### config.mk
export PLATFORM = asap7
export DESIGN_NAME = mini_cpu_sequencer_flat
export DESIGN_NICKNAME = d
export VERILOG_FILES = /design/src/rtl/mini_cpu_sequencer_if.sv /design/src/rtl/mini_cpu_sequencer.sv /design/src/flat_wrapper.sv
export SDC_FILE = /design/constraint.sdc
export NUM_CORES = 1
export LEC_CHECK = 0
export ABC_CLOCK_PERIOD_IN_PS = 742
export BUFFER_PORTS_ARGS = -buffer_cell BUFx2_ASAP7_75t_R
export CORE_MARGIN = 1.5
export CORE_UTILIZATION = 60
export CORNER = TC
export DETAILED_ROUTE_END_ITERATION = 10
export GPL_TIMING_DRIVEN = 0
export MAX_ROUTING_LAYER = M5
export PLACE_DENSITY = 0.81
export RECOVER_POWER = 25
export SLEW_MARGIN = 15
export SYNTH_ARGS = -nofsm -noshare
export SYNTH_HDL_FRONTEND = slang
export SYNTH_SLANG_ARGS = --single-unit
### constraint.sdc
# times in ps, capacitances in fF
create_clock -name clk -period 742 [get_ports clk]
set_input_delay 111.3 -clock clk [delete_from_list [all_inputs] [get_ports clk]]
set_output_delay 111.3 -clock clk [all_outputs]
set_load 0.5 [all_outputs]
### src/rtl/mini_cpu_sequencer_if.sv
// Host, program-load and datapath signals of the mini CPU sequencer.
// The sequencer connects through the slave modport; the host/datapath side uses master.
interface mini_cpu_sequencer_if #(
    parameter int ADDR_W = 4
);
    logic              start;
    logic              prog_we;
    logic [ADDR_W-1:0] prog_addr;
    logic [7:0]        prog_data;
    logic              busy;
    logic              done;
    logic              prog_err;
    logic [ADDR_W-1:0] pc;
    logic              cpu_write_enable;
    logic [3:0]        cpu_write_data;
    logic [2:0]        cpu_opcode;
    logic [3:0]        cpu_result;
    logic              cpu_zero;
    logic              res_valid;
    logic [3:0]        res_data;
    logic              res_zero;

    modport slave (
        input  start, prog_we, prog_addr, prog_data, cpu_result, cpu_zero,
        output busy, done, prog_err, pc, cpu_write_enable, cpu_write_data,
               cpu_opcode, res_valid, res_data, res_zero
    );

    modport master (
        output start, prog_we, prog_addr, prog_data, cpu_result, cpu_zero,
        input  busy, done, prog_err, pc, cpu_write_enable, cpu_write_data,
               cpu_opcode, res_valid, res_data, res_zero
    );
endinterface

### src/rtl/mini_cpu_sequencer.sv
// Steps a host-loaded program into the datapath: 2 cycles per NOP/LOAD, 4 per EXEC, then DONE.
// No backpressure; program writes are refused while a run is in flight.
module mini_cpu_sequencer #(
    parameter int PROG_DEPTH = 16,
    parameter int ADDR_W     = 4
) (
    input logic                 clk,
    input logic                 reset,
    mini_cpu_sequencer_if.slave bus
);
    typedef enum logic [2:0] {
        S_IDLE, S_FETCH, S_ISSUE, S_SETTLE, S_CAPTURE, S_DONE
    } state_t;

    localparam logic [1:0]        C_NOP   = 2'b00;
    localparam logic [1:0]        C_LOAD  = 2'b01;
    localparam logic [1:0]        C_EXEC  = 2'b10;
    localparam logic [1:0]        C_HALT  = 2'b11;
    localparam logic [ADDR_W-1:0] LAST_PC = ADDR_W'(PROG_DEPTH - 1);

    state_t            state_q, state_d;
    // Only class bits [7:6] and operand bits [3:0] matter, so only those are stored.
    logic [5:0]        mem [PROG_DEPTH];
    logic [5:0]        ir_q;
    logic [1:0]        ir_cls;
    logic [ADDR_W-1:0] pc_q;
    logic              prog_err_q;
    logic              res_valid_q;
    logic [3:0]        res_data_q;
    logic              res_zero_q;
    logic              busy;
    logic              advance;
    logic              pc_inc;
    logic              write_enable;
    logic [3:0]        write_data;
    logic [2:0]        opcode;

    assign ir_cls = ir_q[5:4];
    assign busy   = (state_q == S_FETCH) || (state_q == S_ISSUE) ||
                    (state_q == S_SETTLE) || (state_q == S_CAPTURE);

    always_comb begin
        state_d      = state_q;
        advance      = 1'b0;
        pc_inc       = 1'b0;
        write_enable = 1'b0;
        write_data   = 4'd0;
        opcode       = 3'd0;
        unique case (state_q)
            S_IDLE:    if (bus.start) state_d = S_FETCH;
            S_FETCH:   state_d = S_ISSUE;
            S_ISSUE: begin
                unique case (ir_cls)
                    C_NOP:  advance = 1'b1;
                    C_LOAD: begin
                        write_enable = 1'b1;
                        write_data   = ir_q[3:0];
                        advance      = 1'b1;
                    end
                    C_EXEC: begin
                        opcode  = ir_q[2:0];
                        state_d = S_SETTLE;
                    end
                    C_HALT: state_d = S_DONE;
                endcase
            end
            S_SETTLE: begin
                opcode  = ir_q[2:0];
                state_d = S_CAPTURE;
            end
            S_CAPTURE: begin
                opcode  = ir_q[2:0];
                advance = 1'b1;
            end
            S_DONE:    state_d = S_IDLE;
            default:   state_d = S_IDLE;
        endcase
        // The last address ends the run instead of wrapping back to 0.
        if (advance) begin
            if (pc_q == LAST_PC) begin
                state_d = S_DONE;
            end else begin
                pc_inc  = 1'b1;
                state_d = S_FETCH;
            end
        end
    end

    always_ff @(posedge clk) begin
        if (reset) begin
            state_q     <= S_IDLE;
            pc_q        <= '0;
            ir_q        <= '0;
            prog_err_q  <= 1'b0;
            res_valid_q <= 1'b0;
            res_data_q  <= 4'd0;
            res_zero_q  <= 1'b0;
        end else begin
            state_q     <= state_d;
            res_valid_q <= (state_q == S_CAPTURE);
            if (state_q == S_FETCH) ir_q <= mem[pc_q];
            if (state_q == S_CAPTURE) begin
                res_data_q <= bus.cpu_result;
                res_zero_q <= bus.cpu_zero;
            end
            if ((state_q == S_IDLE) && bus.start) begin
                pc_q       <= '0;
                prog_err_q <= 1'b0;
            end else if (pc_inc) begin
                pc_q <= pc_q + 1'b1;
            end
            if (busy && bus.prog_we) prog_err_q <= 1'b1;
        end
    end

    always_ff @(posedge clk) begin
        if (bus.prog_we && !busy) mem[bus.prog_addr] <= {bus.prog_data[7:6], bus.prog_data[3:0]};
    end

    assign bus.busy             = busy;
    assign bus.done             = (state_q == S_DONE);
    assign bus.prog_err         = prog_err_q;
    assign bus.pc               = pc_q;
    assign bus.cpu_write_enable = write_enable;
    assign bus.cpu_write_data   = write_data;
    assign bus.cpu_opcode       = opcode;
    assign bus.res_valid        = res_valid_q;
    assign bus.res_data         = res_data_q;
    assign bus.res_zero         = res_zero_q;
endmodule

### src/flat_wrapper.sv
// flat-port wrapper written by rule: the top's interface ports become plain ports
module mini_cpu_sequencer_flat 
#(
    parameter int PROG_DEPTH = 16,
    parameter int ADDR_W     = 4
)
  (clk, reset, bus_start, bus_prog_we, bus_prog_addr, bus_prog_data, bus_cpu_result, bus_cpu_zero, bus_busy, bus_done, bus_prog_err, bus_pc, bus_cpu_write_enable, bus_cpu_write_data, bus_cpu_opcode, bus_res_valid, bus_res_data, bus_res_zero);
  mini_cpu_sequencer_if #(.ADDR_W(ADDR_W)) bus_i ();
  input logic clk;
  input logic reset;
  input wire logic [$bits(bus_i.start)-1:0] bus_start;
  input wire logic [$bits(bus_i.prog_we)-1:0] bus_prog_we;
  input wire logic [$bits(bus_i.prog_addr)-1:0] bus_prog_addr;
  input wire logic [$bits(bus_i.prog_data)-1:0] bus_prog_data;
  input wire logic [$bits(bus_i.cpu_result)-1:0] bus_cpu_result;
  input wire logic [$bits(bus_i.cpu_zero)-1:0] bus_cpu_zero;
  output wire logic [$bits(bus_i.busy)-1:0] bus_busy;
  output wire logic [$bits(bus_i.done)-1:0] bus_done;
  output wire logic [$bits(bus_i.prog_err)-1:0] bus_prog_err;
  output wire logic [$bits(bus_i.pc)-1:0] bus_pc;
  output wire logic [$bits(bus_i.cpu_write_enable)-1:0] bus_cpu_write_enable;
  output wire logic [$bits(bus_i.cpu_write_data)-1:0] bus_cpu_write_data;
  output wire logic [$bits(bus_i.cpu_opcode)-1:0] bus_cpu_opcode;
  output wire logic [$bits(bus_i.res_valid)-1:0] bus_res_valid;
  output wire logic [$bits(bus_i.res_data)-1:0] bus_res_data;
  output wire logic [$bits(bus_i.res_zero)-1:0] bus_res_zero;
  assign bus_i.start = bus_start;
  assign bus_i.prog_we = bus_prog_we;
  assign bus_i.prog_addr = bus_prog_addr;
  assign bus_i.prog_data = bus_prog_data;
  assign bus_i.cpu_result = bus_cpu_result;
  assign bus_i.cpu_zero = bus_cpu_zero;
  assign bus_busy = bus_i.busy;
  assign bus_done = bus_i.done;
  assign bus_prog_err = bus_i.prog_err;
  assign bus_pc = bus_i.pc;
  assign bus_cpu_write_enable = bus_i.cpu_write_enable;
  assign bus_cpu_write_data = bus_i.cpu_write_data;
  assign bus_cpu_opcode = bus_i.cpu_opcode;
  assign bus_res_valid = bus_i.res_valid;
  assign bus_res_data = bus_i.res_data;
  assign bus_res_zero = bus_i.res_zero;
  mini_cpu_sequencer #(.PROG_DEPTH(PROG_DEPTH), .ADDR_W(ADDR_W)) u_core (.clk(clk), .reset(reset), .bus(bus_i));
endmodule
; Yosys cells after proc, flatten, opt, wreduce, memory -nomap -nowiden
; Memories as Yosys holds them, arrays and structs flattened. A register that Yosys moved wholly into a read port is not among the register bits.
; Cells that the tools add are included.
[totals]
ramBits = 96
in_bits = 21
word_cells = 53
mem_count = 1
out_inout_bits = 21
reg_bits = 14
[classes]
addsub = 1
n_reduce_logical = 14
n_eq_ne = 12
n_mux = 19
[mem_list]
columns = memory, depth, width, rd, rd_ports_with_merged_regs, write_ports, line
row1 = u_core.mem, 16, 6, 1, 1, 1, mini_cpu_sequencer.sv:23  ; logic [5:0] mem [PROG_DEPTH];
[ops]
columns = op, count
row1 = 3-bit one-hot mux with 5 select lines, 1
row2 = 3-bit 2-to-1 mux, 4
row3 = 3-bit one-hot mux with 2 select lines, 2
row4 = 1-bit 2-to-1 mux, 9
row5 = 4-bit 2-to-1 mux, 2
row6 = "3-bit by 2-bit == test with 1-bit output, second input constant", 2
row7 = "3-bit == test, second input constant", 2
row8 = 2-bit OR reduction, 3
row9 = "4-bit by 1-bit adder with 4-bit output, second input constant", 1
row10 = "2-bit == test, second input constant", 2
row11 = "4-bit == test, second input constant", 1
row12 = "4-bit by 3-bit != test with 1-bit output, second input constant", 1
row13 = "3-bit by 1-bit == test with 1-bit output, second input constant", 1
row14 = 1-bit logical AND, 3
row15 = 3-bit zero test, 1
row16 = 1-bit logical OR, 3
row17 = "3-bit by 2-bit != test with 1-bit output, second input constant", 1
row18 = 3-bit AND reduction, 1
row19 = "2-bit by 1-bit == test with 1-bit output, second input constant", 1
row20 = 2-bit zero test, 1
row21 = "2-bit by 1-bit != test with 1-bit output, second input constant", 1
row22 = 1-bit one-hot mux with 2 select lines, 1
row23 = 2-bit nonzero test, 1
row24 = 1-bit zero test, 1

; Longest topological paths before layout
[depth]
depth_word = 8
depth_mapped = 8

; Worst setup path before layout
; No wires, ideal clock.
[synth_timing]
path_type = input -> register
from = in bus_prog_addr[1]
to = mem u_core.mem[0][4]
path_slack_ps = 434.1
arrival_ps = 289.5
t_required_ps = 723.6
stages = 7
cell_sequence = BUFx2 > INVx1 > AND4x1 > NAND2x1 > BUFx2 > NAND2x1 > OA21x2
[synth_rtl]
columns = element, line
row1 = from (decl), flat_wrapper.sv:13  ; input wire logic [$bits(bus_i.prog_addr)-1:0] bus_prog_addr;
row2 = to (decl), mini_cpu_sequencer.sv:23
; Straight into the memory's write port.

; Worst setup path in the final report
[layout_timing]
from = reg u_core.state_q[2]
to = out bus_cpu_write_data[3]
[layout_via]
elab_chain_cells = 2
[layout_rtl]
columns = element, line
row1 = from (decl), mini_cpu_sequencer.sv:21  ; state_t state_q, state_d;
row2 = from (signal assigned), mini_cpu_sequencer.sv:99  ; state_q <= state_d;
row3 = 3-bit by 2-bit == test with 1-bit output, mini_cpu_sequencer.sv:49  ; unique case (state_q)
row4 = 4-bit 2-to-1 mux, mini_cpu_sequencer.sv:49
row5 = to (decl), flat_wrapper.sv:22  ; output wire logic [$bits(bus_i.cpu_write_data)-1:0] bus_cpu_write_data;
; Every way passes these cells.

==> summary.txt <==
Synth
  – Avg Cell Area, Syn: 0.128 µm²
  – Mapped Nets: 640
  – Commonest cells in the synthesized netlist: DFFHQNx1 (116), AO21x1 (106), NOR2x1 (76)
  – Async SR Flop Fraction: 0
  – Post-synth top area cell: DFFHQNx1
  – Top-count cell post-synth: DFFHQNx1
  – Cell Area, Synth: around 80 µm²
  – Syn Inst Count: 619
  – Yosys Warn Count: 1
  – Seq/Total Area, Yosys: 0.426
  – Share of the synthesized area in the top cell type: 0.426
  – Synth cell types: 30
  – Synth area leaders: DFFHQNx1 (43%), AO21x1 (12%), NOR2x1 (8.4%)
  – Ys flop type: DFFHQNx1
  – Yosys reg bits: 116

Setup path
  – Req. time, crit path: 631 ps
  – Crit Path Max Fanout: 7
  – WS Path Type: flop to output pin
  – Critical path capture point type: output pin
  – Critical Path Source Type: flop
  – Worst EP arrival: approximately 320 ps

Clock network
  – Post_cts resized: 0
  – CTS tree: built
  – Clock latency on the worst-skew pair: ~84 ps
  – TritonCTS Sinks: about 120
  – Clock transition at path regs: 14 ps
  – Post-CTS Setup Repair Bufs: 0
  – CTS Hold Bufs: 0
  – Root Buffer: BUFx4
  – Deepest clock path buffer count: 2
  – Htree depth: 4
  – CTS Buf Count: 17

Timing
  – Final setup violation count: 0
  – Final period util: 0.586
  – Fmax: 2300 MHz
  – Final hold viol count: 0
  – Final setup TNS: 0 ps
  – Final Worst Setup Slack: 307 ps
  – Worst-margin pin slew: 82.2 ps
  – Setup Skew: 5.85 ps
  – Post-route minimum period: ~430 ps
  – Final Max Slew Viols: 0
  – RSZ-0062 raised after global routing: no
  – Max_slew headroom: 0.743

Detailed routing
  – Drt wl/cell: 2.18 µm
  – WL M2: 638 µm
  – Routed wire length: 1.67 mm
  – M3 wire length: 817 µm
  – DRC: 0
  – DR iter-0 viols: approximately 150
  – Vias per Instance: approximately 7.4
  – Routed Antenna Nets: 0
  – Via Count: about 5700
  – WL M4: 183 µm
  – First-pass DRT Iterations: 4

Outcome
  – Outcome: finished clean

Power and ir drop
  – Clk network pwr share: 0.315
  – Pwr dens: 7500 nW/µm²
  – P_int: 0.000500 W
  – Sw Pwr: around 0.00017 W
  – Seq pwr share: 0.463
  – Switching share of total power: 0.254
  – Peak supply drop: 3310 µV
  – Total power: 0.000670 W
  – Leak: between 70 and 80 nW
  – Combinational power share: 0.221

Final layout
  – Share of cells above drive strength 1: 0.288
  – Synthesis-to-finish area growth: 12.7%
  – Fin nets: 692
  – Diodes inserted: 0
  – Design area: between 80 and 90 µm²
  – Fill count: 675
  – Post-Layout Cell Count: 768

Die
  – Row cnt: 42
  – Die Y: 14.5 µm
  – Die Wd: 14.5 µm
  – Num ports: 42
  – Total die area: between 200 and 250 µm²
  – Initial core utilization: 0.611
  – CORE AREA: 130 µm²

Placement
  – Dpl cell area: 84.2 µm²
  – Placed insts: 736
  – HPWL after DPL: between 1 and 1.5 mm
  – Routability congestion estimate: ~0.64
  – Place WS: 411 ps
  – Port Buffers: 33

GRT
  – Largest net degree at the start of global routing: 17
  – First-pass GRT wire length: approximately 2.6 mm
  – Total GRT Usage: 0.128
  – Vias in the first global route: 5183
  – Grt ovf: 0

Job
  – Total of max-cap violations: 0

Min path
  – Worst min path class: input port to flop
worst max-delay path, cell delays in order, from the launching register on:
cell      delay, ps
DFFHQNx1         73
INVx1            37
OR3x1            44
OR3x1            49
NOR2x1           16
BUFx2            20
final timing paths:
check,slack (ps),to,cells after the start,from
hold reg to reg,51,u_core.mem[6][1]$_DFFE_PP_,1,u_core.mem[6][1]$_DFFE_PP_
setup / recovery,307,bus_cpu_write_data[3],5,u_core.state_q[2]$_SDFFE_PP0P_
setup reg to reg,399,u_core.mem[10][3]$_DFFE_PP_,7,u_core.state_q[2]$_SDFFE_PP0P_
hold / removal,49,u_core.bus.res_valid$_SDFF_PP0_,2,reset
logic make-up after synthesis:
kind of cell / Yosys count / synth area share
AND/OR/NAND/NOR: 229 / 0.258
buffers and inverters: 84 / 0.0695
flip-flops: 116 / 0.426
XOR/XNOR: 1 / 0.00221
AO/OA/AOI/OAI: 189 / 0.244
stage by stage:
stage	util	hold slack [ps]
after floorplan	-	49.6
after global placement	0.648	50.7
after detailed placement	0.648	51.3
after CTS	0.689	48.4
after global routing	0.688	47.3
final	0.688	49.0
flip-flops by register name, summed over array words and instances (netlist names):
| register | count |
|---|---|
| u_core.bus.res_data | 4 |
| u_core.bus.prog_err | 1 |
| u_core.mem | 96 |
| u_core.ir_q | 6 |
| u_core.bus.res_zero | 1 |
| u_core.state_q | 3 |
| u_core.bus.res_valid | 1 |
| u_core.bus.pc | 4 |
area by class of cell:
| type | count | area, µm² | share of cell area |
|---|---|---|---|
| buffer | 47 | 3.75 | 0.0419 |
| tap | 84 | 2.45 | 0.0274 |
| inverter | 37 | 1.68 | 0.0188 |
| clock buffer | 27 | 4.93 | 0.0551 |
| timing repair buffer | 33 | 2.41 | 0.0269 |
| clock inverter | 5 | 0.365 | 0.00408 |
| multi-input combinational | 419 | 40.0 | 0.447 |
| sequential | 116 | 33.8 | 0.378 |
per-layer routing:
layer / track usage / share of wire / up-vias
M4: 0.0299 / 0.11 / 43
M2: 0.225 / 0.38 / 3059
M1: - / - / 2200
M5: 0.0253 / 0.019 / 0
M7: - / 0 / -
M3: 0.198 / 0.49 / 355
M6: - / 0 / 0
layout by cell type (no fill, tap or decap), drive strengths merged, types with 17 or more instances in the layout:
| cell | n |
|---|---|
| AO21 | 106 |
| NOR2 | 76 |
| DFFHQN | 116 |
| OA211 | 17 |
| AND2 | 43 |
| INV | 42 |
| NAND2 | 62 |
| OAI21 | 22 |
| BUF | 107 |
power by group through the flow:
| stage | sequential [W] | combinational (W) | clock [W] |
|---|---|---|---|
| after floorplan | 0.000311 | 0.000133 | 0 |
| after global placement | 0.000315 | 0.000145 | 0 |
| after detailed placement | 0.000316 | 0.000147 | 0 |
| after CTS | 0.000311 | 0.000148 | 0.000213 |
| after global routing | 0.000313 | 0.000155 | 0.000219 |
| final | 0.000311 | 0.000148 | 0.000211 |
(Power assumes the default switching activity.)
